The PDK used here is ASAP7 with modified .lib files: the timing, capacitance and power values were changed, while the .lef, .gds and wire RC files are unchanged. All results below are for the modified .lib, and differ from what the original PDK gives.

--- src/rtl/fifo1to16_pkg.sv ---
// Shared constants and helpers for the narrow-to-wide packing FIFO.
package fifo1to16_pkg;
    localparam int BEATS = 16;
    localparam int CBITS = 4;

    // One-hot lane select for the beat index.
    function automatic logic [BEATS-1:0] lane_sel(input logic [CBITS-1:0] idx);
        lane_sel = {{(BEATS-1){1'b0}}, 1'b1} << idx;
    endfunction
endpackage

--- src/rtl/fifo1to16_sync_fifo.sv ---
// First-word-fall-through FIFO with a registered head word and occupancy output.
module fifo1to16_sync_fifo #(
    parameter int DW    = 37,
    parameter int ABITS = 2
) (
    input  logic             clock,
    input  logic             reset_n,
    input  logic             push,
    input  logic [DW-1:0]    wdata,
    input  logic             pop,
    output logic [DW-1:0]    rdata,
    output logic             valid,
    output logic [ABITS:0]   level,
    output logic             full_next
);
    localparam int DEPTH = 1 << ABITS;

    logic [DW-1:0]  mem_r [DEPTH];
    logic [DW-1:0]  rdata_r;
    logic [DW-1:0]  head_s;
    logic [ABITS:0] wr_ptr_r;
    logic [ABITS:0] rd_ptr_r;
    logic [ABITS:0] wr_next_s;
    logic [ABITS:0] rd_next_s;
    logic [ABITS:0] level_next_s;
    logic           valid_s;
    logic           pop_s;

    // Next pointers, next head word and next-cycle full flag.
    always_comb begin
        valid_s      = (wr_ptr_r != rd_ptr_r);
        pop_s        = pop & valid_s;
        wr_next_s    = wr_ptr_r + {{ABITS{1'b0}}, push};
        rd_next_s    = rd_ptr_r + {{ABITS{1'b0}}, pop_s};
        level_next_s = wr_next_s - rd_next_s;
        full_next    = (wr_next_s[ABITS] != rd_next_s[ABITS]) &&
                       (wr_next_s[ABITS-1:0] == rd_next_s[ABITS-1:0]);
        // The word being written this cycle becomes head when it lands at the read slot.
        if (rd_next_s == wr_ptr_r) begin
            head_s = wdata;
        end else begin
            head_s = mem_r[rd_next_s[ABITS-1:0]];
        end
    end

    // Storage array write port.
    always_ff @(posedge clock) begin
        if (push) begin
            mem_r[wr_ptr_r[ABITS-1:0]] <= wdata;
        end
    end

    // Pointers and registered head word; head holds its value once empty.
    always_ff @(posedge clock or negedge reset_n) begin
        if (!reset_n) begin
            wr_ptr_r <= {(ABITS+1){1'b0}};
            rd_ptr_r <= {(ABITS+1){1'b0}};
            rdata_r  <= {DW{1'b0}};
        end else begin
            wr_ptr_r <= wr_next_s;
            rd_ptr_r <= rd_next_s;
            if (level_next_s != {(ABITS+1){1'b0}}) begin
                rdata_r <= head_s;
            end else begin
                rdata_r <= rdata_r;
            end
        end
    end

    assign rdata = rdata_r;
    assign valid = valid_s;
    assign level = wr_ptr_r - rd_ptr_r;
endmodule

--- src/rtl/fifo1to16.sv ---
// Packs narrow beats into 16-lane words (zero-padded on short frames) and queues them.
module fifo1to16
    import fifo1to16_pkg::*;
#(
    parameter int WIDTH = 2,
    parameter int ABITS = 2
) (
    input  logic                   clock,
    input  logic                   reset_n,
    input  logic                   valid_i,
    output logic                   ready_o,
    input  logic                   last_i,
    input  logic [WIDTH-1:0]       data_i,
    output logic                   valid_o,
    input  logic                   ready_i,
    output logic                   last_o,
    output logic [CBITS-1:0]       count_o,
    output logic [WIDTH*BEATS-1:0] data_o,
    output logic [ABITS:0]         level_o
);
    localparam int WW = WIDTH * BEATS;

    logic [CBITS-1:0] index_r;
    logic [WW-1:0]    data_r;
    logic [WW-1:0]    packed_s;
    logic [BEATS-1:0] lane_en_s;
    logic             ready_r;
    logic             accept_s;
    logic             commit_s;
    logic             full_next_s;

    // Lane decode: merge the incoming beat into the partially built word.
    always_comb begin
        accept_s  = valid_i & ready_r;
        commit_s  = accept_s & ((index_r == 4'd15) | last_i);
        lane_en_s = lane_sel(index_r);
        packed_s  = data_r;
        for (int k = 0; k < BEATS; k++) begin
            if (lane_en_s[k]) begin
                packed_s[k*WIDTH +: WIDTH] = data_i;
            end else begin
                packed_s[k*WIDTH +: WIDTH] = data_r[k*WIDTH +: WIDTH];
            end
        end
    end

    // Packer index/shift state and registered input-side ready.
    always_ff @(posedge clock or negedge reset_n) begin
        if (!reset_n) begin
            index_r <= 4'd0;
            data_r  <= {WW{1'b0}};
            ready_r <= 1'b0;
        end else begin
            ready_r <= ~full_next_s;
            if (commit_s) begin
                // Cleared shift data keeps unused upper lanes zero in short words.
                index_r <= 4'd0;
                data_r  <= {WW{1'b0}};
            end else if (accept_s) begin
                index_r <= index_r + 4'd1;
                data_r  <= packed_s;
            end else begin
                index_r <= index_r;
                data_r  <= data_r;
            end
        end
    end

    fifo1to16_sync_fifo #(
        .DW    (WW + CBITS + 1),
        .ABITS (ABITS)
    ) u_fifo (
        .clock     (clock),
        .reset_n   (reset_n),
        .push      (commit_s),
        .wdata     ({last_i, index_r, packed_s}),
        .pop       (ready_i),
        .rdata     ({last_o, count_o, data_o}),
        .valid     (valid_o),
        .level     (level_o),
        .full_next (full_next_s)
    );

    assign ready_o = ready_r;
endmodule
--- config.mk ---
export PLATFORM = asap7
export DESIGN_NAME = fifo1to16
export DESIGN_NICKNAME = d
export VERILOG_FILES = /design/src/rtl/fifo1to16_pkg.sv /design/src/rtl/fifo1to16_sync_fifo.sv /design/src/rtl/fifo1to16.sv
export SDC_FILE = /design/constraint.sdc
export NUM_CORES = 1
export LEC_CHECK = 0
export ABC_AREA = 1
export BUFFER_PORTS_ARGS = -buffer_cell BUFx2_ASAP7_75t_R
export CAP_MARGIN = 30
export CORE_MARGIN = 2.5
export CORE_UTILIZATION = 48
export CORNER = TC
export CTS_CLUSTER_SIZE = 25
export DETAILED_ROUTE_END_ITERATION = 12
export PLACE_DENSITY = 0.65
export SYNTH_ARGS = -nofsm -noshare
export SYNTH_HDL_FRONTEND = slang
export SYNTH_SLANG_ARGS = --single-unit
export TC_NLDM_LIB_FILES = /design/modified/asap7sc7p5t_AO_RVT_TT_nldm_211120.lib /design/modified/asap7sc7p5t_INVBUF_RVT_TT_nldm_220122.lib /design/modified/asap7sc7p5t_OA_RVT_TT_nldm_211120.lib /design/modified/asap7sc7p5t_SIMPLE_RVT_TT_nldm_211120.lib /design/modified/asap7sc7p5t_SEQ_RVT_TT_nldm_220123.lib
--- constraint.sdc ---
# times in ps, capacitances in fF
create_clock -name clock -period 240 [get_ports clock]
set_clock_uncertainty 10 [all_clocks]
set_input_delay 72 -clock clock [delete_from_list [all_inputs] [get_ports clock]]
set_output_delay 72 -clock clock [all_outputs]
set_load 1 [all_outputs]
--- asap7_excerpts/config.mk ---
# Some lines of asap7/config.mk
# The design's config.mk overrides what is set with ?=.
export DONT_USE_CELLS          = *x1p*_ASAP7* *xp*_ASAP7*
export DONT_USE_CELLS          += SDF* ICG*
export IO_PLACER_H             ?= M4
export IO_PLACER_V             ?= M5
export MIN_ROUTING_LAYER       ?= M2
export MIN_CLK_ROUTING_LAYER   ?= M4
export MAX_ROUTING_LAYER       ?= M7
--- asap7_excerpts/tech.lef ---
# Some lines of asap7/lef/asap7_tech_1x_201209.lef
LAYER M2
  TYPE ROUTING ;
  DIRECTION HORIZONTAL ;
  WIDTH 0.018 ;
  PITCH 0.045 0.036 ;
END M2
LAYER M3
  TYPE ROUTING ;
  DIRECTION VERTICAL ;
  PITCH 0.036 ;
  WIDTH 0.018 ;
END M3
LAYER M4
  TYPE ROUTING ;
  DIRECTION HORIZONTAL ;
  PITCH 0.048 ;
  WIDTH 0.024 ;
END M4
LAYER M5
  TYPE ROUTING ;
  DIRECTION VERTICAL ;
  PITCH 0.048 ;
  WIDTH 0.024 ;
END M5
LAYER M6
  TYPE ROUTING ;
  DIRECTION HORIZONTAL ;
  PITCH 0.064 ;
  WIDTH 0.032 ;
END M6
LAYER M7
  TYPE ROUTING ;
  DIRECTION VERTICAL ;
  PITCH 0.064 ;
  WIDTH 0.032 ;
  TYPE ROUTING ;
  DIRECTION VERTICAL ;
END M7
# Some lines of asap7/lef/asap7sc7p5t_28_R_1x_220121a.lef
SITE asap7sc7p5t
  CLASS CORE ;
  SIZE 0.054 BY 0.270 ;
END asap7sc7p5t
--- asap7_excerpts/setRC.tcl ---
# Some lines of asap7/setRC.tcl
# kohm/um and fF/um, for estimates until the routed wires are extracted.
set_layer_rc -layer M2 -resistance 4.62311E-02 -capacitance 1.84542E-01
set_layer_rc -layer M3 -resistance 3.63251E-02 -capacitance 1.53955E-01
set_layer_rc -layer M4 -resistance 2.03083E-02 -capacitance 1.89434E-01
set_layer_rc -layer M5 -resistance 1.93005E-02 -capacitance 1.71593E-01
set_layer_rc -layer M6 -resistance 1.18619E-02 -capacitance 1.76146E-01
set_layer_rc -layer M7 -resistance 1.25311E-02 -capacitance 1.47030E-01
set_wire_rc -signal -resistance 3.23151E-02 -capacitance 1.73323E-01
set_wire_rc -clock -resistance 5.13971E-02 -capacitance 1.44549E-01
--- asap7_excerpts/modified/cells.lib ---
/* modified .lib (not the original values) */
/* Excerpt of the modified library that the flow read. It holds, for a selection of cell families,
   the type with the most total area after synthesis of the first run. Some cells of the worst setup
   path after synthesis of the first run are included. Delay tables are given for some arcs of that
   path, cut to the rows and columns near its slews and loads. Further tables are examples, with
   their first few index points only. All files have the units and conditions of the first.
   Everything else is left out. */
/* /design/modified/asap7sc7p5t_AO_RVT_TT_nldm_211120.lib (modified) */
library (asap7sc7p5t_AO_RVT_TT_nldm_211120) {
  delay_model : table_lookup;
  capacitive_load_unit (1,ff);
  leakage_power_unit : "1pW";
  time_unit : "1ps";
  voltage_unit : "1V";
  nom_voltage : 0.7;
  lu_table_template (delay_template_7x7_x1) {
    variable_1 : input_net_transition;
    variable_2 : total_output_net_capacitance;
  }
  power_lut_template (power_template_7x7_x1) {
    variable_1 : input_transition_time;
    variable_2 : total_output_net_capacitance;
  }
  cell (AO21x1_ASAP7_75t_R) {
    area : 0.08748;
    leakage_power () {
      value : 93.4264;
    }
    pin (Y) {
      direction : output;
      function : "(A1 * A2) + (B)";
      timing () {
        related_pin : "A1";
        timing_sense : positive_unate;
        timing_type : combinational;
        cell_rise (delay_template_7x7_x1) {
          index_1 ("5, 10, 20");
          index_2 ("0.72, 1.44, 2.88");
          values ( \
            "14.3042, 17.1118, 22.2134", \
            "15.2547, 18.0609, 23.1578", \
            "17.0006, 19.8098, 24.9171" \
          );
        }
      }
      internal_power () {
        related_pin : "B";
        when : "(!A1 * !A2)";
        rise_power (power_template_7x7_x1) {
          index_1 ("5, 10, 20");
          index_2 ("0.72, 1.44, 2.88");
          values ( \
            "0.0667075, 0.0693832, 0.0715737", \
            "0.0639619, 0.0664864, 0.0687575", \
            "0.0612718, 0.0633994, 0.0662653" \
          );
        }
      }
    }
    pin (A1) {
      direction : input;
      capacitance : 0.711712;
      rise_capacitance : 0.711712;
      fall_capacitance : 0.700773;
    }
    pin (A2) {
      direction : input;
      capacitance : 0.729626;
      rise_capacitance : 0.729626;
      fall_capacitance : 0.729101;
    }
    pin (B) {
      direction : input;
      capacitance : 0.730543;
      rise_capacitance : 0.722573;
      fall_capacitance : 0.730543;
    }
  }
}
/* /design/modified/asap7sc7p5t_INVBUF_RVT_TT_nldm_220122.lib (modified) */
library (asap7sc7p5t_INVBUF_RVT_TT_nldm_211120) {
  lu_table_template (delay_template_7x7_x1) {
    variable_1 : input_net_transition;
    variable_2 : total_output_net_capacitance;
  }
  cell (BUFx12f_ASAP7_75t_R) {
    area : 0.26244;
    pin (Y) {
      direction : output;
      function : "A";
      timing () {
        related_pin : "A";
        timing_sense : positive_unate;
        timing_type : combinational;
        cell_fall (delay_template_7x7_x1) {
          index_1 ("10, 20");
          index_2 ("11.52, 23.04");
          values ( \
            "11.0637, 13.2005", \
            "12.9496, 15.0716" \
          );
        }
      }
    }
    pin (A) {
      direction : input;
      capacitance : 2.99889;
      rise_capacitance : 2.99889;
      fall_capacitance : 2.997;
    }
  }
  cell (BUFx2_ASAP7_75t_R) {
    area : 0.0729;
    leakage_power () {
      value : 192.361;
    }
    pin (Y) {
      direction : output;
      function : "A";
    }
    pin (A) {
      direction : input;
      capacitance : 0.683877;
      rise_capacitance : 0.683877;
      fall_capacitance : 0.683814;
    }
  }
  cell (INVx1_ASAP7_75t_R) {
    area : 0.04374;
    leakage_power () {
      value : 51.6704;
    }
    pin (Y) {
      direction : output;
      function : "!A";
    }
    pin (A) {
      direction : input;
      capacitance : 0.855501;
      rise_capacitance : 0.855501;
      fall_capacitance : 0.855113;
    }
  }
  cell (INVx2_ASAP7_75t_R) {
    area : 0.05832;
    pin (Y) {
      direction : output;
      function : "!A";
      timing () {
        related_pin : "A";
        timing_sense : negative_unate;
        timing_type : combinational;
        cell_rise (delay_template_7x7_x1) {
          index_1 ("10, 20");
          index_2 ("1.44, 2.88");
          values ( \
            "5.46437, 7.38368", \
            "7.30666, 9.78067" \
          );
        }
      }
    }
    pin (A) {
      direction : input;
      capacitance : 1.64608;
      rise_capacitance : 1.64608;
      fall_capacitance : 1.64442;
    }
  }
}
/* /design/modified/asap7sc7p5t_OA_RVT_TT_nldm_211120.lib (modified) */
library (asap7sc7p5t_OA_RVT_TT_nldm_211120) {
  lu_table_template (delay_template_7x7_x1) {
    variable_1 : input_net_transition;
    variable_2 : total_output_net_capacitance;
  }
  cell (OAI21x1_ASAP7_75t_R) {
    area : 0.11664;
    leakage_power () {
      value : 194.718;
    }
    pin (Y) {
      direction : output;
      function : "(!A1 * !A2) + (!B)";
      timing () {
        related_pin : "A1";
        timing_sense : negative_unate;
        timing_type : combinational;
        cell_rise (delay_template_7x7_x1) {
          index_1 ("5, 10");
          index_2 ("0.72, 1.44, 2.88");
          values ( \
            "7.43875, 9.49061, 13.5628", \
            "8.53099, 10.6034, 14.7013" \
          );
        }
      }
    }
    pin (A1) {
      direction : input;
      capacitance : 1.21252;
      rise_capacitance : 1.21252;
      fall_capacitance : 1.19578;
    }
    pin (A2) {
      direction : input;
      capacitance : 1.03822;
      rise_capacitance : 1.03822;
      fall_capacitance : 1.03814;
    }
    pin (B) {
      direction : input;
      capacitance : 1.36325;
      rise_capacitance : 1.36092;
      fall_capacitance : 1.36325;
    }
  }
}
/* /design/modified/asap7sc7p5t_SIMPLE_RVT_TT_nldm_211120.lib (modified) */
library (asap7sc7p5t_SIMPLE_RVT_TT_nldm_211120) {
  lu_table_template (delay_template_7x7_x1) {
    variable_1 : input_net_transition;
    variable_2 : total_output_net_capacitance;
  }
  power_lut_template (power_template_7x7_x1) {
    variable_1 : input_transition_time;
    variable_2 : total_output_net_capacitance;
  }
  cell (AND2x2_ASAP7_75t_R) {
    area : 0.08748;
    pin (Y) {
      direction : output;
      function : "(A * B)";
      timing () {
        related_pin : "B";
        timing_sense : positive_unate;
        timing_type : combinational;
        cell_fall (delay_template_7x7_x1) {
          index_1 ("10, 20");
          index_2 ("1.44, 2.88");
          values ( \
            "10.7629, 12.3809", \
            "12.6737, 14.2812" \
          );
        }
      }
    }
    pin (A) {
      direction : input;
      capacitance : 0.594491;
      rise_capacitance : 0.594491;
      fall_capacitance : 0.578227;
    }
    pin (B) {
      direction : input;
      capacitance : 0.647376;
      rise_capacitance : 0.647011;
      fall_capacitance : 0.647376;
    }
  }
  cell (AND3x1_ASAP7_75t_R) {
    area : 0.08748;
    leakage_power () {
      value : 99.7524;
    }
    pin (Y) {
      direction : output;
      function : "(A * B * C)";
    }
    pin (A) {
      direction : input;
      capacitance : 0.725399;
      rise_capacitance : 0.724595;
      fall_capacitance : 0.725399;
    }
    pin (B) {
      direction : input;
      capacitance : 0.680208;
      rise_capacitance : 0.680208;
      fall_capacitance : 0.665554;
    }
    pin (C) {
      direction : input;
      capacitance : 0.679317;
      rise_capacitance : 0.679317;
      fall_capacitance : 0.663311;
    }
  }
  cell (FAx1_ASAP7_75t_R) {
    area : 0.20412;
    leakage_power () {
      value : 218.555;
    }
    pin (CON) {
      direction : output;
      function : "(!A * !B) + (!A * !CI) + (!B * !CI)";
      timing () {
        related_pin : "A";
        timing_sense : negative_unate;
        timing_type : combinational;
        cell_rise (delay_template_7x7_x1) {
          index_1 ("5, 10, 20");
          index_2 ("0.72, 1.44, 2.88");
          values ( \
            "12.629, 16.3337, 23.7026", \
            "13.681, 17.421, 24.7809", \
            "15.5633, 19.2987, 26.6878" \
          );
        }
      }
    }
    pin (SN) {
      direction : output;
      function : "(A * B * !CI) + (A * !B * CI) + (!A * B * CI) + (!A * !B * !CI)";
    }
    pin (A) {
      direction : input;
      capacitance : 2.57601;
      rise_capacitance : 2.57084;
      fall_capacitance : 2.57601;
    }
    pin (B) {
      direction : input;
      capacitance : 2.81536;
      rise_capacitance : 2.81416;
      fall_capacitance : 2.81536;
    }
    pin (CI) {
      direction : input;
      capacitance : 2.10719;
      rise_capacitance : 2.10414;
      fall_capacitance : 2.10719;
    }
  }
  cell (NAND3x1_ASAP7_75t_R) {
    area : 0.16038;
    leakage_power () {
      value : 118.156;
    }
    pin (Y) {
      direction : output;
      function : "(!A) + (!B) + (!C)";
      timing () {
        related_pin : "A";
        timing_sense : negative_unate;
        timing_type : combinational;
        cell_rise (delay_template_7x7_x1) {
          index_1 ("5, 10, 20");
          index_2 ("0.72, 1.44, 2.88");
          values ( \
            "5.54021, 7.35984, 10.7532", \
            "6.47423, 8.30427, 11.7068", \
            "8.38658, 10.2838, 13.6365" \
          );
        }
      }
    }
    pin (A) {
      direction : input;
      capacitance : 1.66872;
      rise_capacitance : 1.66731;
      fall_capacitance : 1.66872;
    }
    pin (B) {
      direction : input;
      capacitance : 1.62583;
      rise_capacitance : 1.62583;
      fall_capacitance : 1.55725;
    }
    pin (C) {
      direction : input;
      capacitance : 1.55832;
      rise_capacitance : 1.55832;
      fall_capacitance : 1.48327;
    }
  }
  cell (NOR2x1_ASAP7_75t_R) {
    area : 0.08748;
    leakage_power () {
      value : 80.4215;
    }
    pin (Y) {
      direction : output;
      function : "(!A * !B)";
      timing () {
        related_pin : "B";
        timing_sense : negative_unate;
        timing_type : combinational;
        cell_rise (delay_template_7x7_x1) {
          index_1 ("5, 10, 20, 40");
          index_2 ("0.72, 1.44, 2.88, 5.76, 11.52, 23.04");
          values ( \
            "4.27436, 5.80471, 8.7712, 14.5835, 26.2421, 49.5133", \
            "5.05099, 6.61929, 9.55365, 15.3961, 27.0685, 50.3363", \
            "6.38451, 8.2291, 11.244, 17.1063, 28.7402, 51.9407", \
            "8.15131, 10.6152, 14.4875, 20.5126, 32.1765, 55.3961" \
          );
        }
      }
      internal_power () {
        related_pin : "B";
        rise_power (power_template_7x7_x1) {
          index_1 ("5, 10, 20");
          index_2 ("0.72, 1.44, 2.88");
          values ( \
            "0.193869, 0.197668, 0.200399", \
            "0.187722, 0.193569, 0.195191", \
            "0.183502, 0.186617, 0.190079" \
          );
        }
      }
    }
    pin (A) {
      direction : input;
      capacitance : 1.24169;
      rise_capacitance : 1.19504;
      fall_capacitance : 1.24169;
    }
    pin (B) {
      direction : input;
      capacitance : 1.2613;
      rise_capacitance : 1.2613;
      fall_capacitance : 1.25824;
    }
  }
  cell (TIEHIx1_ASAP7_75t_R) {
    area : 0.04374;
    leakage_power () {
      value : 0.84176;
    }
    pin (H) {
      direction : output;
      function : "1";
    }
  }
  cell (XOR2x2_ASAP7_75t_R) {
    area : 0.16038;
    leakage_power () {
      value : 375.693;
    }
    pin (Y) {
      direction : output;
      function : "(A * !B) + (!A * B)";
      timing () {
        related_pin : "A";
        timing_sense : positive_unate;
        timing_type : combinational;
        when : "!B";
        cell_rise (delay_template_7x7_x1) {
          index_1 ("5, 10");
          index_2 ("1.44, 2.88, 5.76");
          values ( \
            "18.1419, 21.2187, 26.4918", \
            "19.0919, 22.1666, 27.4396" \
          );
        }
      }
    }
    pin (A) {
      direction : input;
      capacitance : 0.985296;
      rise_capacitance : 0.897887;
      fall_capacitance : 0.985296;
    }
    pin (B) {
      direction : input;
      capacitance : 1.04007;
      rise_capacitance : 1.04007;
      fall_capacitance : 1.03184;
    }
  }
}
/* /design/modified/asap7sc7p5t_SEQ_RVT_TT_nldm_220123.lib (modified) */
library (asap7sc7p5t_SEQ_RVT_TT_nldm_220123) {
  lu_table_template (delay_template_7x7) {
    variable_1 : input_net_transition;
    variable_2 : total_output_net_capacitance;
  }
  power_lut_template (passive_power_template_7x1) {
    variable_1 : input_transition_time;
  }
  cell (DFFHQNx1_ASAP7_75t_R) {
    area : 0.2916;
    leakage_power () {
      value : 340.011;
    }
    pin (QN) {
      direction : output;
      function : "IQN";
      timing () {
        related_pin : "CLK";
        timing_sense : non_unate;
        timing_type : rising_edge;
        cell_rise (delay_template_7x7) {
          index_1 ("5, 10, 20");
          index_2 ("0.72, 1.44");
          values ( \
            "26.7248, 29.5023", \
            "27.7084, 30.4891", \
            "29.5657, 32.3472" \
          );
        }
      }
    }
    pin (CLK) {
      direction : input;
      capacitance : 0.712104;
      rise_capacitance : 0.711701;
      fall_capacitance : 0.712104;
      internal_power () {
        when : "(!D * !QN)";
        fall_power (passive_power_template_7x1) {
          index_1 ("5, 10, 20");
          values ( \
            "0.499238, 0.496252, 0.49112" \
          );
        }
      }
    }
    pin (D) {
      direction : input;
      capacitance : 0.838233;
      rise_capacitance : 0.838233;
      fall_capacitance : 0.833559;
    }
    ff (IQN,IQNN) {
      clocked_on : "CLK";
      next_state : "!D";
    }
  }
}
The following results are with the modified .lib, not the original.
* Word-level counts from Yosys, hierarchy flattened
Memory sizes are Yosys's and may differ from the RTL's.
Index checks and enable logic that the tools add are counted.
** Operators by class
- Add/subtract/negate cells :: 5
- Order comparisons :: 0
- Shift operators :: 1
- Multiply operators :: 0
- Muxes and demuxes :: 23
- Divide/modulo/power cells :: 0
- Equal/unequal tests :: 5
- Bitwise gates (word level) :: 5
- Reduce and logical (&&, ||, !) cells :: 3
** Operators by type and width (number)
- two-way mux 32 bit :: 2
- two-way mux 37 bit :: 1
- two-way mux 2 bit :: 16
- left shift 1 x 4 -> 16 bit, first input constant :: 1
- two-way mux 4 bit :: 2
- adder 3 x 1 -> 3 bit :: 2
- subtractor 3 bit :: 2
- adder 4 x 1 -> 4 bit, second input constant :: 1
- equality test 4 bit, second input constant :: 1
- bitwise AND 1 bit :: 3
- equality test 3 bit :: 1
- inequality test 3 bit :: 1
- nonzero test 3 bit :: 1
- equality test 2 bit :: 1
- two-way mux 1 bit :: 2
- nonzero test 2 bit :: 1
- logical AND 1 bit :: 1
- inequality test 1 bit :: 1
- inverter 1 bit :: 1
- OR 1 bit :: 1
** Storage, ports and cells
- Memories :: 1
- Latch bits :: 0
- Memory bits (writable) :: 148
- Output and inout bits :: 42
- Input bits :: 7
- ROM bits :: 0
- Register bits after elaboration :: 80
** Memory list
- u_fifo.mem_r :: depth 4, bits a word 37, rd ports 1, clocked after memory_dff 0, write ports 1, line fifo1to16_sync_fifo.sv:18 : logic [DW-1:0] mem_r [DEPTH];

* Logic depth before layout (Yosys ltp)
Gate-level depths: netlist of the first run.
- Word-level depth :: 7
- Gate-level depth with buffers :: 14
- Mapped depth without buffers :: 11

* Modules after synthesis
A second synthesis of the first run with hierarchy kept.
** Unflattened totals
- Cell total of the unflattened synthesis :: 1461
- Area, all modules :: 194.366 um^2
** Modules (own cells, without submodules)
- fifo1to16_sync_fifo :: instances 1, area each 157.333 um^2, cells each 1167
- fifo1to16 :: instances 1, area each 37.033 um^2, cells each 294

* Worst setup path after synthesis of the first run
No wires, ideal clock.
- Path type :: in2reg
- Start :: input valid_i
- End :: register u_fifo.rdata_r[10] (netlist: u_fifo.rdata[10])
- Path slack :: -2.8 ps
- Data required time :: 218.6 ps
- Stages :: 13
- Path buffers :: 2
- Arrival time :: 221.5 ps
- Setup time :: 11.4 ps
- Path through :: INVx1 NOR2x1 OAI21x1 NOR2x1 NOR2x2 INVx2 NOR2x1 NOR2x1 NOR3x1 AND2x2 BUFx6f BUFx12f OAI21x1
** On the way
- Cells in the longest elaborated chain, start to end :: 5
** Ends and longest elaborated chain
- from (decl) :: line fifo1to16.sv:10 : input logic valid_i,
- bitwise AND 1 bit :: line fifo1to16.sv:34 : accept_s = valid_i & ready_r;
- bitwise AND 1 bit :: line fifo1to16.sv:35 : commit_s = accept_s & ((index_r == 4'd15) | last_i);
- adder 3 x 1 -> 3 bit :: line fifo1to16_sync_fifo.sv:33 : wr_next_s = wr_ptr_r + {{ABITS{1'b0}}, push};
- named net u_fifo.wr_next_s[0] :: line fifo1to16_sync_fifo.sv:23 : logic [ABITS:0] wr_next_s;
- subtractor 3 bit :: line fifo1to16_sync_fifo.sv:35 : level_next_s = wr_next_s - rd_next_s;
- nonzero test 3 bit :: line fifo1to16_sync_fifo.sv:62 : if (level_next_s != {(ABITS+1){1'b0}}) begin
- to (signal assigned) :: line fifo1to16_sync_fifo.sv:58 : rdata_r <= {DW{1'b0}};
- to (signal assigned) :: line fifo1to16_sync_fifo.sv:63 : rdata_r <= head_s;
- to (signal assigned) :: line fifo1to16_sync_fifo.sv:65 : rdata_r <= rdata_r;
- to (decl) :: line fifo1to16_sync_fifo.sv:19 : logic [DW-1:0] rdata_r;
The timed path passes the listed nets, and every way through them passes these cells.
A chain may end at the register's enable or synchronous reset.

* Final worst setup path of the first run
- Start :: register u_fifo.rd_ptr_r[0]
- End :: output level_o[2]
** On the way
- Cells in the longest elaborated chain, start to end :: 1
** Ends and longest elaborated chain
- from (decl) :: line fifo1to16_sync_fifo.sv:22 : logic [ABITS:0] rd_ptr_r;
- from (signal assigned) :: line fifo1to16_sync_fifo.sv:57 : rd_ptr_r <= {(ABITS+1){1'b0}};
- from (signal assigned) :: line fifo1to16_sync_fifo.sv:61 : rd_ptr_r <= rd_next_s;
- subtractor 3 bit :: line fifo1to16_sync_fifo.sv:72 : assign level = wr_ptr_r - rd_ptr_r;
- to (decl) :: line fifo1to16.sv:19 : output logic [ABITS:0] level_o
No other way between the ends.

* Cells and area after synthesis of the first run, for the excerpt's cell types
** Cells by type
- DFFHQNx1 :: number 148, area 43.157 um^2
- NOR2x1 :: number 278, area 24.319 um^2
- AO21x1 :: number 182, area 15.921 um^2
- NAND3x1 :: number 76, area 12.189 um^2
- OAI21x1 :: number 78, area 9.098 um^2
- INVx1 :: number 165, area 7.217 um^2
- AND3x1 :: number 65, area 5.686 um^2
- BUFx2 :: number 59, area 4.301 um^2
- AND2x2 :: number 46, area 4.024 um^2
- BUFx12f :: number 3, area 0.787 um^2
- XOR2x2 :: number 2, area 0.321 um^2
- FAx1 :: number 1, area 0.204 um^2
- INVx2 :: number 1, area 0.058 um^2
- TIEHIx1 :: number 1, area 0.044 um^2
- other types (16) :: number 291, area 60.974 um^2
- all cells :: number 1396, area 188.301 um^2

* Worst setup path after synthesis of the first run, arc by arc
No wires, ideal clock.
** Launch
- Path type :: in2reg
- Arrival at the input port :: 72.0 ps
** Arc by arc
- INVx1 :: pins A to Y, edges rise to fall, input transition 0.0 ps, load 1.26 fF, cell delay 4.0 ps
- NOR2x1 :: pins B to Y, edges fall to rise, input transition 6.3 ps, load 4.93 fF, cell delay 13.1 ps
- OAI21x1 :: pins B to Y, edges rise to fall, input transition 24.3 ps, load 7.44 fF, cell delay 24.4 ps
- NOR2x1 :: pins B to Y, edges fall to rise, input transition 37.2 ps, load 7.23 fF, cell delay 23.0 ps
- NOR2x2 :: pins A to Y, edges rise to fall, input transition 35.5 ps, load 3.23 fF, cell delay 11.1 ps
- INVx2 :: pins A to Y, edges fall to rise, input transition 11.5 ps, load 2.04 fF, cell delay 6.6 ps
- NOR2x1 :: pins A to Y, edges rise to fall, input transition 7.8 ps, load 1.26 fF, cell delay 6.0 ps
- NOR2x1 :: pins B to Y, edges fall to rise, input transition 7.3 ps, load 1.63 fF, cell delay 6.6 ps
- NOR3x1 :: pins A to Y, edges rise to fall, input transition 9.8 ps, load 2.87 fF, cell delay 9.1 ps
- AND2x2 :: pins B to Y, edges fall to fall, input transition 15.5 ps, load 1.54 fF, cell delay 11.9 ps
- BUFx6f :: pins A to Y, edges fall to fall, input transition 5.4 ps, load 17.36 fF, cell delay 13.7 ps
- BUFx12f :: pins A to Y, edges fall to fall, input transition 13.2 ps, load 11.96 fF, cell delay 11.7 ps
- OAI21x1 :: pins A1 to Y, edges fall to rise, input transition 6.8 ps, load 0.84 fF, cell delay 8.2 ps
** At the end point
- Arrival time :: 221.5 ps
- Data required time :: 218.6 ps
- Path slack :: -2.8 ps

The following results are with the modified .lib, not the original.
==> results.toml, run 1 <==
[run_status]
status = "finished with violations"
failed_checks = "negative setup slack"

[timing]
slew_viol_final = 0
max-slew-margin-rel_pct = 69.8
tightest_slew_ps = 96.6
period_share_pct = 104
whs_ps = 22.8
setup_slack_ps = -10.5
fin_crit_ps = 251
rsz0062_at_grt = "yes"
setup_viol = 4
final-hold-violation-count = 0
timing.fmax_mhz = 3990

[setup_path]
max_stage_delay_ps = 35
required_ps = 158
worstPathBufferInverterCount = 3
cp-end-kind = "output port"
path_class = "reg -> out"
cpMostUsedCell = "BUFx3"
arrival_ps = 169
cp_max_fo = 2
start_kind = "register"
path_cells = "BUFx3, INVx2, NAND2x1, FAx1, XOR2x2, BUFx3"
crit_slowest_cell = "DFFASRHQNx1"
crit_family = "flip-flops"

[finish]
antenna_cells = 0
layout.area.seq_um2 = 73.5
multi_input_area_um2 = 98.0
post_route_cells_drive_above_1_share_pct = 18.5
num-nets-final = 1591
area_growth_pct = 12.8
fill_cells = 1961

[run]
cap_violations = 0

[synthesis]
synth_cells = 1396
yosysUniqueCellTypes = 30
syn_area_um2 = 188
yosysWarnings = 1
ys_async_sr_fraction_pct = 35.1
synth_seq_cells = 228
synth_ff_type = "DFFHQNx1"
synth_most_common_cell = "NOR2x1"
synth_top_area_share_pct = 22.9
synthTopCellsByArea = "DFFHQNx1, DFFASRHQNx1, NOR2x1, NOR3x1, AO21x1"
ys_top_cells_by_count = "NOR2x1, AO21x1, INVx1"
synth_largest_area_cell = "DFFHQNx1"
seq_area_frac_synth_pct = 39.0
syn_area_per_cell_um2 = 0.135

[placed_design]
place_ws_ps = -6.31
port_buffers = 48
hpwl_um = 2690
place_congestion = 0.548

[pwr]
p_per_area_mw_per_mm2 = 35500
totalPowerFinal_mw = 7.54
leakagePower_nw = 203
peakVddDrop_mv = 9.84

[cts]
cts_tree = "done"
h-tree-depth = 1
clkTransAtPathRegs_ps = 11
ctsHoldBuffers = 0
clock_latency_ps = 57
cts_root_buffer = "BUFx4"
cts_buffer_depth = 3
clkSinkCount = 228
cts_buffers = 28

[global_route]
grt_overflow_total = 0
grt_max_degree = 75
gr-usage-all-layers_pct = 7.36
grt_pass1_wl_um = 5970
grt_pass1_vias = 11100

[floorplan]
die_area_um2 = 615
core_area_um2 = 384
initial_core_util_pct = 49.0
chipHeight_um = 24.8
floorplan.rows = 72
die_w_um = 24.8
io_pins = 49

[routing]
drtAntennaViolNets = 0
wire_per_inst_um = 2.18
drtIter0Drc = 242
via_per_inst = 6.99
finalWirelength_um = 3810
drc = 0
vias = 12200
drt_first_pass_iters = 3

[hold_path]
hold_path_class = "in -> async"
[final cells by class]
type / instances / area share [%]
tie: 80 / 1.65
clock inverter: 2 / 0.0755
clock buffer: 49 / 3.16
multi-input combinational: 899 / 46.2
sequential: 228 / 34.6
timing repair buffer: 180 / 8.95
tap: 144 / 1.98
inverter: 166 / 3.43
[metrics by stage]
step	area [um2]	util, %	TNS, ps	std cells
after global routing	212	55.3	-55.6	1748
after detailed placement	204	53.1	-76.0	1684
after CTS	212	55.2	-31.8	1744
final	212	55.3	-22.0	1748
after global placement	204	53.1	-47.7	1684
after floorplan	192	-	0	1475
[routing by layer]
metal	GRT usage (%)	wire [um]
M2	17.3	1550
M3	15.5	1900
M4	1.41	260
M5	1.29	97
M6	0	0
M7	0	0
[logic make-up after synthesis]
group                      count (synthesis)  share of synthesized area [%]
xor gates and xnor gates                   3                          0.256
other                                      1                         0.0232
and+or+nand+nor                          600                           35.9
DFF                                      228                           39.0
AOI/OAI and AO/OA                        295                           15.7
adders and majority gates                  1                          0.108
buffers and inverters                    268                           8.92
[placed cells by master, fill, tap and decap left out, types with 2 or more instances in the layout]
master,count
AND2x2,46
AND3x1,65
AO21x1,182
AO22x1,32
BUFx10,3
BUFx2,53
BUFx24,2
BUFx3,85
BUFx4,7
BUFx6f,53
BUFx8,25
DFFASRHQNx1,80
DFFHQNx1,148
INVx1,164
INVx2,2
NAND2x1,4
NAND3x1,76
NOR2x1,277
NOR2x2,9
NOR3x1,118
NOR3x2,2
OAI21x1,78
TIEHIx1,80
XOR2x2,2
[timing repair]
item	in CTS	in global routing
cloned	0	0
setup buffers	9	4
gates resized for setup	7	0
pin swaps	2	1
setup endpoints to repair	25	8
[registers in the layout, summed over array words and instances, names as in the netlist]
signal and count:
u_fifo.wr_ptr_r 3, ready_o 1, u_fifo.rd_ptr_r 3, u_fifo.mem_r 148
index_r 4, data_r 32, u_fifo.rdata 37
[where the power goes]
| part | leakage, nW | internal, mW | total (mW) | switching [mW] |
|---|---|---|---|---|
| Clock | 12.4 | 0.432 | 0.975 | 0.543 |
| Combinational | 123 | 1.55 | 4.46 | 2.91 |
| Sequential | 68.0 | 1.69 | 2.10 | 0.416 |
| Total | 203 | 3.67 | 7.54 | 3.87 |
[path summary, 6_finish.rpt]
| check | from | to | slack (ps) | cells after the start |
|---|---|---|---|---|
| max in group asynchronous | reset_n | data_r[29] | 145 | 2 |
| hold / removal | reset_n | u_fifo.rd_ptr_r[2] | 23 | 1 |
| min in group clock | u_fifo.mem_r[2][0] | u_fifo.mem_r[2][0] | 35 | 2 |
| hold reg to reg | u_fifo.mem_r[2][0] | u_fifo.mem_r[2][0] | 35 | 2 |
| setup / recovery | u_fifo.rd_ptr_r[0] | level_o[2] | -11 | 6 |
| setup reg to reg | u_fifo.wr_ptr_r[0] | u_fifo.rdata[15] | 7 | 10 |
Note: power is estimated with default switching activity, not from simulation.
==> inputs of run 2 (changes only) <==
Settings changed: PLACE_DENSITY 0.65 to 0.62, SYNTH_HIERARCHICAL set to 1, SYNTH_MINIMUM_KEEP_SIZE set to 0.
Clock period 240 ps to 321 ps, I/O delays scaled along.
The following results are with the modified .lib, not the original.
==> run 2 against run 1 <==
Compared with the run above:
- the run now ends clean
- worst setup slack gained 34 ps
- die area up 2.6%
- combinational power down 34%
- final cell count decreased by 1.3%
- clock power fell by 18%
- register-to-register slack better by 33 ps
- first-iteration DRC count shrank 27%
- final area decreased by 1.8%
- routed wire length grew 1.6%
- clock-buffer cell count is 1 higher
- core utilization decreased by 2.4 points
- critical endpoint unchanged
- largest power group unchanged
==> results.toml, run 2 <==
[setup_path]
cp_max_fo = 4
max_stage_delay_ps = 40
r2r_setup_slack_ps = 40
cp-end-kind = "output port"
start_kind = "register"
path_class = "reg -> out"
arrival_ps = 191
crit_slowest_cell = "DFFASRHQNx1"
timing.rr.start = "index_r[0]"
cp-startpoint = "u_fifo/rd_ptr_r[0]"
required_ps = 215
path_cells = "INVx1, NAND2x1, FAx1, XOR2x2, BUFx2"

[global_route]
grt_pass1_wl_um = 6080
grt_pass1_vias = 11000
grt_overflow_total = 0
gr-usage-all-layers_pct = 7.23
globalRoutem4Util_pct = 1.41
busiest_layer = "M2"
use_m2_pct = 18.1
grt_max_degree = 75
gr-usage-m3_pct = 14.5

[timing]
slew_viol_final = 0
timing.fmax_mhz = 3360
final-hold-violation-count = 0
tightest_slew_ps = 214
setup_slack_ps = 23.6
setup_viol = 0
fin_crit_ps = 297
tns_ps = 0
period_share_pct = 92.6
max-slew-margin-rel_pct = 33.1
rsz0062_at_grt = "no"
whs_ps = 35.0

[floorplan]
chipHeight_um = 25.1
die_w_um = 25.1
die_area_um2 = 631
core_area_um2 = 395
io_pins = 49
initial_core_util_pct = 49.2
floorplan.rows = 73

[routing]
drtAntennaViolNets = 0
drt_first_pass_iters = 4
wire_per_inst_um = 2.24
drc = 0
via_per_inst = 7.03
finalWirelength_um = 3870
drtIter0Drc = 176
vias = 12100

[finish]
fill_cells = 2092
post_route_cells_drive_above_1_share_pct = 14.2
antenna_cells = 0
final_cell_mix = "NOR2x1, AO21x1, INVx1"
num-nets-final = 1565
final_common_cell = "NOR2x1"
fin_util_pct = 52.8
largest_reg_flops = 148
area_growth_pct = 7.34

[pwr]
peakVddDrop_mv = 14.0
leakagePower_nw = 192
combPwrFrac_pct = 56.4
p_per_area_mw_per_mm2 = 24900
internal_power_mw = 2.43
swShare_pct = 53.2
p_clk_share_pct = 15.4
p_seq_share_pct = 28.2
p_sw_mw = 2.76
totalPowerFinal_mw = 5.19

[cts]
cts_resized = 0
cts_root_buffer = "BUFx4"
ctsHoldBuffers = 0
cts_buffer_depth = 3
clkSinkCount = 228
h-tree-depth = 1
cts_setup_buffers = 0
clock_latency_ps = 59
cts_buffers = 30
clkTransAtPathRegs_ps = 11
cts_tree = "done"

[synthesis]
synth_largest_area_cell = "DFFHQNx1"
synth_most_common_cell = "NOR2x1"
yosysWarnings = 33
syn_area_per_cell_um2 = 0.133
synth_ff_type = "DFFHQNx1"
synth_seq_cells = 228
synth_cells = 1461
yosysUniqueCellTypes = 33
syn_area_um2 = 194
synthTopCellsByArea = "DFFHQNx1, DFFASRHQNx1, NOR2x1, NOR3x1, AO21x1"
ys_async_sr_fraction_pct = 35.1
ys_top_cells_by_count = "NOR2x1, AO21x1, INVx1"
seq_area_frac_synth_pct = 37.8
synth_top_area_share_pct = 22.2

[placed_design]
place_congestion = 0.543
port_buffers = 48
hpwl_um = 2530
place_ws_ps = 18.1

[run]
cap_violations = 0

[hold_path]
min-delay-start = "u_fifo/mem_r[2][34]"
hold_path_class = "reg -> reg"

[run_status]
status = "completed"
-- run 2: changes by cell type in the layout (fill, tap and decap cells not counted), moves of 5 or more --
cell and delta:
AND3x1 -12, BUFx6f -28, BUFx3 -52, OAI21x1 +33
AO22x1 -32, INVx1 -5, NOR2x1 +27, NAND2x1 +5
AND4x1 +32
-- run 2: area by class of cell --
| class | instances | area [um2] | share of cell area [%] |
|---|---|---|---|
| tap | 146 | 4.26 | 2.04 |
| sequential | 228 | 73.5 | 35.2 |
| timing repair buffer | 100 | 9.39 | 4.50 |
| clock inverter | 5 | 0.598 | 0.287 |
| multi-input combinational | 956 | 103 | 49.3 |
| inverter | 161 | 7.12 | 3.41 |
| tie | 80 | 3.50 | 1.68 |
| clock buffer | 50 | 7.48 | 3.58 |
-- run 2: through the flow --
step           std cells  instance area, um2
3_3_place_gp        1668                 200
2_1_floorplan       1539                 198
6_report            1726                 209
3_5_place_dp        1668                 200
5_1_grt             1726                 209
4_1_cts             1723                 208
-- run 2: power groups by stage --
stage	sequential [mW]	clock, mW	combinational [mW]
6_report	1.47	0.799	2.93
5_1_grt	1.49	0.834	3.08
4_1_cts	1.47	0.806	2.94
3_5_place_dp	1.48	0	2.93
3_3_place_gp	1.48	0	2.92
2_1_floorplan	1.45	0	2.68
-- run 2: routing by layer --
metal / up-vias / wire, um
M1: 4846 / -
M5: 0 / 69
M3: 458 / 1840
M4: 71 / 234
M6: 0 / 0
M7: - / 0
M2: 6767 / 1720
-- run 2: worst paths after layout --
check	to	cells past startpoint
hold / removal	u_fifo/mem_r[2][34]	2
setup / recovery	level_o[2]	5
max in group asynchronous	data_r[3]	2
setup reg to reg	u_fifo/rdata[15]	11
min in group asynchronous	u_fifo/rdata[1]	1
hold reg to reg	u_fifo/mem_r[2][34]	2
-- run 2: cells by family (layout without fill, tap and decap cells) --
| group | Yosys count | in the layout | synth area share [%] |
|---|---|---|---|
| XOR/XNOR | 5 | 5 | 0.420 |
| AND/OR/NAND/NOR | 651 | 651 | 37.2 |
| adder cells (fa/ha/maj) | 1 | 1 | 0.105 |
| other | 2 | 80 | 0.0450 |
| buffers and inverters | 275 | 316 | 9.25 |
| flip-flops | 228 | 228 | 37.8 |
| AO/OA/AOI/OAI | 299 | 299 | 15.2 |
-- run 2: worst max-delay path: cells and delay by family, from the launching register on --
kind                       cells  cell delay (ps)
DFF                            1               40
buffers and inverters          2               30
xor gates and xnor gates       1               30
and+or+nand+nor                1               17
adders and majority gates      1               15
==> inputs of run 3 (changes only) <==
Settings changed: BUFFER_PORTS_ARGS -buffer_cell BUFx2_ASAP7_75t_R to unset, DONT_BUFFER_PORTS set to 1, PLACE_DENSITY 0.62 to 0.61.
Clock period 321 ps to 340 ps, I/O delays scaled along.
The following results are with the modified .lib, not the original.
==> run 3 against run 2 <==
Compared with the run above:
- non-clock buffer count is 63 lower
- worst hold slack got worse by 2.7 ps
- core utilization down 1.6 points
- worst setup slack improved by 4.1 ps
- combinational power fell by 10%
- power shrank 9.2%
- sequential share of layout area rose by 1.1 points
- sequential cell count unchanged
==> results.toml, run 3 (same netlist as run 2, synthesis figures left out) <==
[run_status]
status = "completed"

[setup_path]
r2r_setup_slack_ps = 42
required_ps = 228
start_kind = "register"
arrival_ps = 200
cp-end-kind = "output port"
r2r-end = "u_fifo/rdata[14]"
timing.rr.start = "u_fifo/rd_ptr_r[0]"
r2r.worst_path.cells = 10
path_class = "reg -> out"
cp_max_fo = 6

[floorplan]
io_pins = 49
floorplan.rows = 73
chipHeight_um = 25.1
core_area_um2 = 395
die_w_um = 25.1
initial_core_util_pct = 49.2
die_area_um2 = 631

[global_route]
grt_pass1_vias = 10800
gr-usage-all-layers_pct = 7.16
grt_max_degree = 81
grt_overflow_total = 0
grt_pass1_wl_um = 6000

[placed_design]
hpwl_um = 2510
place_area_um2 = 195
place_congestion = 0.542
port_buffers = 0

[hold_path]
hold_path_class = "in -> async"

[routing]
drc = 0
wl_m4_um = 249
wire_per_inst_um = 2.33
drtAntennaViolNets = 0
via_per_inst = 7.21
highest_layer = "M5"
dr_wl_m3_um = 1840
drt_first_pass_iters = 4
m2_length_um = 1720
drtIter0Drc = 246
finalWirelength_um = 3860
vias = 12000

[timing]
tns_ps = 0
setup_viol = 0
fin_crit_ps = 312
timing.fmax_mhz = 3200
period_share_pct = 91.8
final-hold-violation-count = 0
rsz0062_at_grt = "no"
tightest_slew_ps = 241
max-slew-margin-rel_pct = 24.8
whs_ps = 32.3
slew_viol_final = 0

[pwr]
peakVddDrop_mv = 11.6
totalPowerFinal_mw = 4.71
leakagePower_nw = 181
p_per_area_mw_per_mm2 = 23300

[finish]
layout.area.seq_um2 = 73.5
largest_reg_flops = 148
fin_util_pct = 51.3
multi_input_area_um2 = 103
area_growth_pct = 4.17
final_common_cell = "NOR2x1"
fill_cells = 2056
antenna_cells = 0
num-nets-final = 1501
design_area_um2 = 202
final_cell_mix = "NOR2x1, AO21x1, INVx1"
post_route_cells_drive_above_1_share_pct = 10.6

[cts]
cts_tree = "done"
clkSinkCount = 228
clock_latency_ps = 56
cts_buffers = 29
clkTransAtPathRegs_ps = 11
cts_setup_buffers = 0
h-tree-depth = 1
ctsHoldBuffers = 0
cts_resized = 0
cts_buffer_depth = 3
cts_root_buffer = "BUFx4"

[run]
cap_violations = 0
-- run 3: layer usage --
layer  GRT usage (%)  up-vias
M2              17.9     6735
M4              1.68       78
M1                 -     4719
M5              1.06        0
M6                 0        0
M7                 0        -
M3              14.1      442
-- run 3: metrics by stage --
stage	setup slack, ps	std cells
after CTS	24.0	1661
after detailed placement	31.1	1608
after global routing	19.4	1661
after floorplan	43.2	1539
after global placement	33.9	1608
final	27.8	1661
-- run 3: cell type report --
type | count | area share (%)
flip-flops and latches | 228 | 36.3
repair buffers | 37 | 2.09
clock buffers | 52 | 3.46
clock inverters | 1 | 0.0360
tie cells | 80 | 1.73
multi-input cells | 956 | 50.8
well taps | 146 | 2.10
inverters | 161 | 3.51
-- run 3: how the worst max path moves through the flow --
stage                        from                to  slack [ps]  depth (start not counted)
2_1_floorplan             valid_i   u_fifo/rdata[0]          43                         12
6_report       u_fifo/rd_ptr_r[0]        level_o[2]          28                          4
4_1_cts        u_fifo/rd_ptr_r[0]        level_o[2]          24                          4
3_3_place_gp              valid_i  u_fifo/rdata[15]          34                         10
5_1_grt        u_fifo/rd_ptr_r[0]        level_o[2]          19                          4
3_5_place_dp              valid_i  u_fifo/rdata[14]          31                         10
-- run 3: critical path: stages (launching register included) --
cell         delay, ps
DFFASRHQNx1         54
INVx1               26
NAND2x1             18
FAx1                15
XOR2x2              31
-- run 3: report_power, final --
part	internal, mW	switching, mW
logic	0.747	1.88
registers	1.12	0.274
clock network	0.314	0.381
total	2.18	2.54
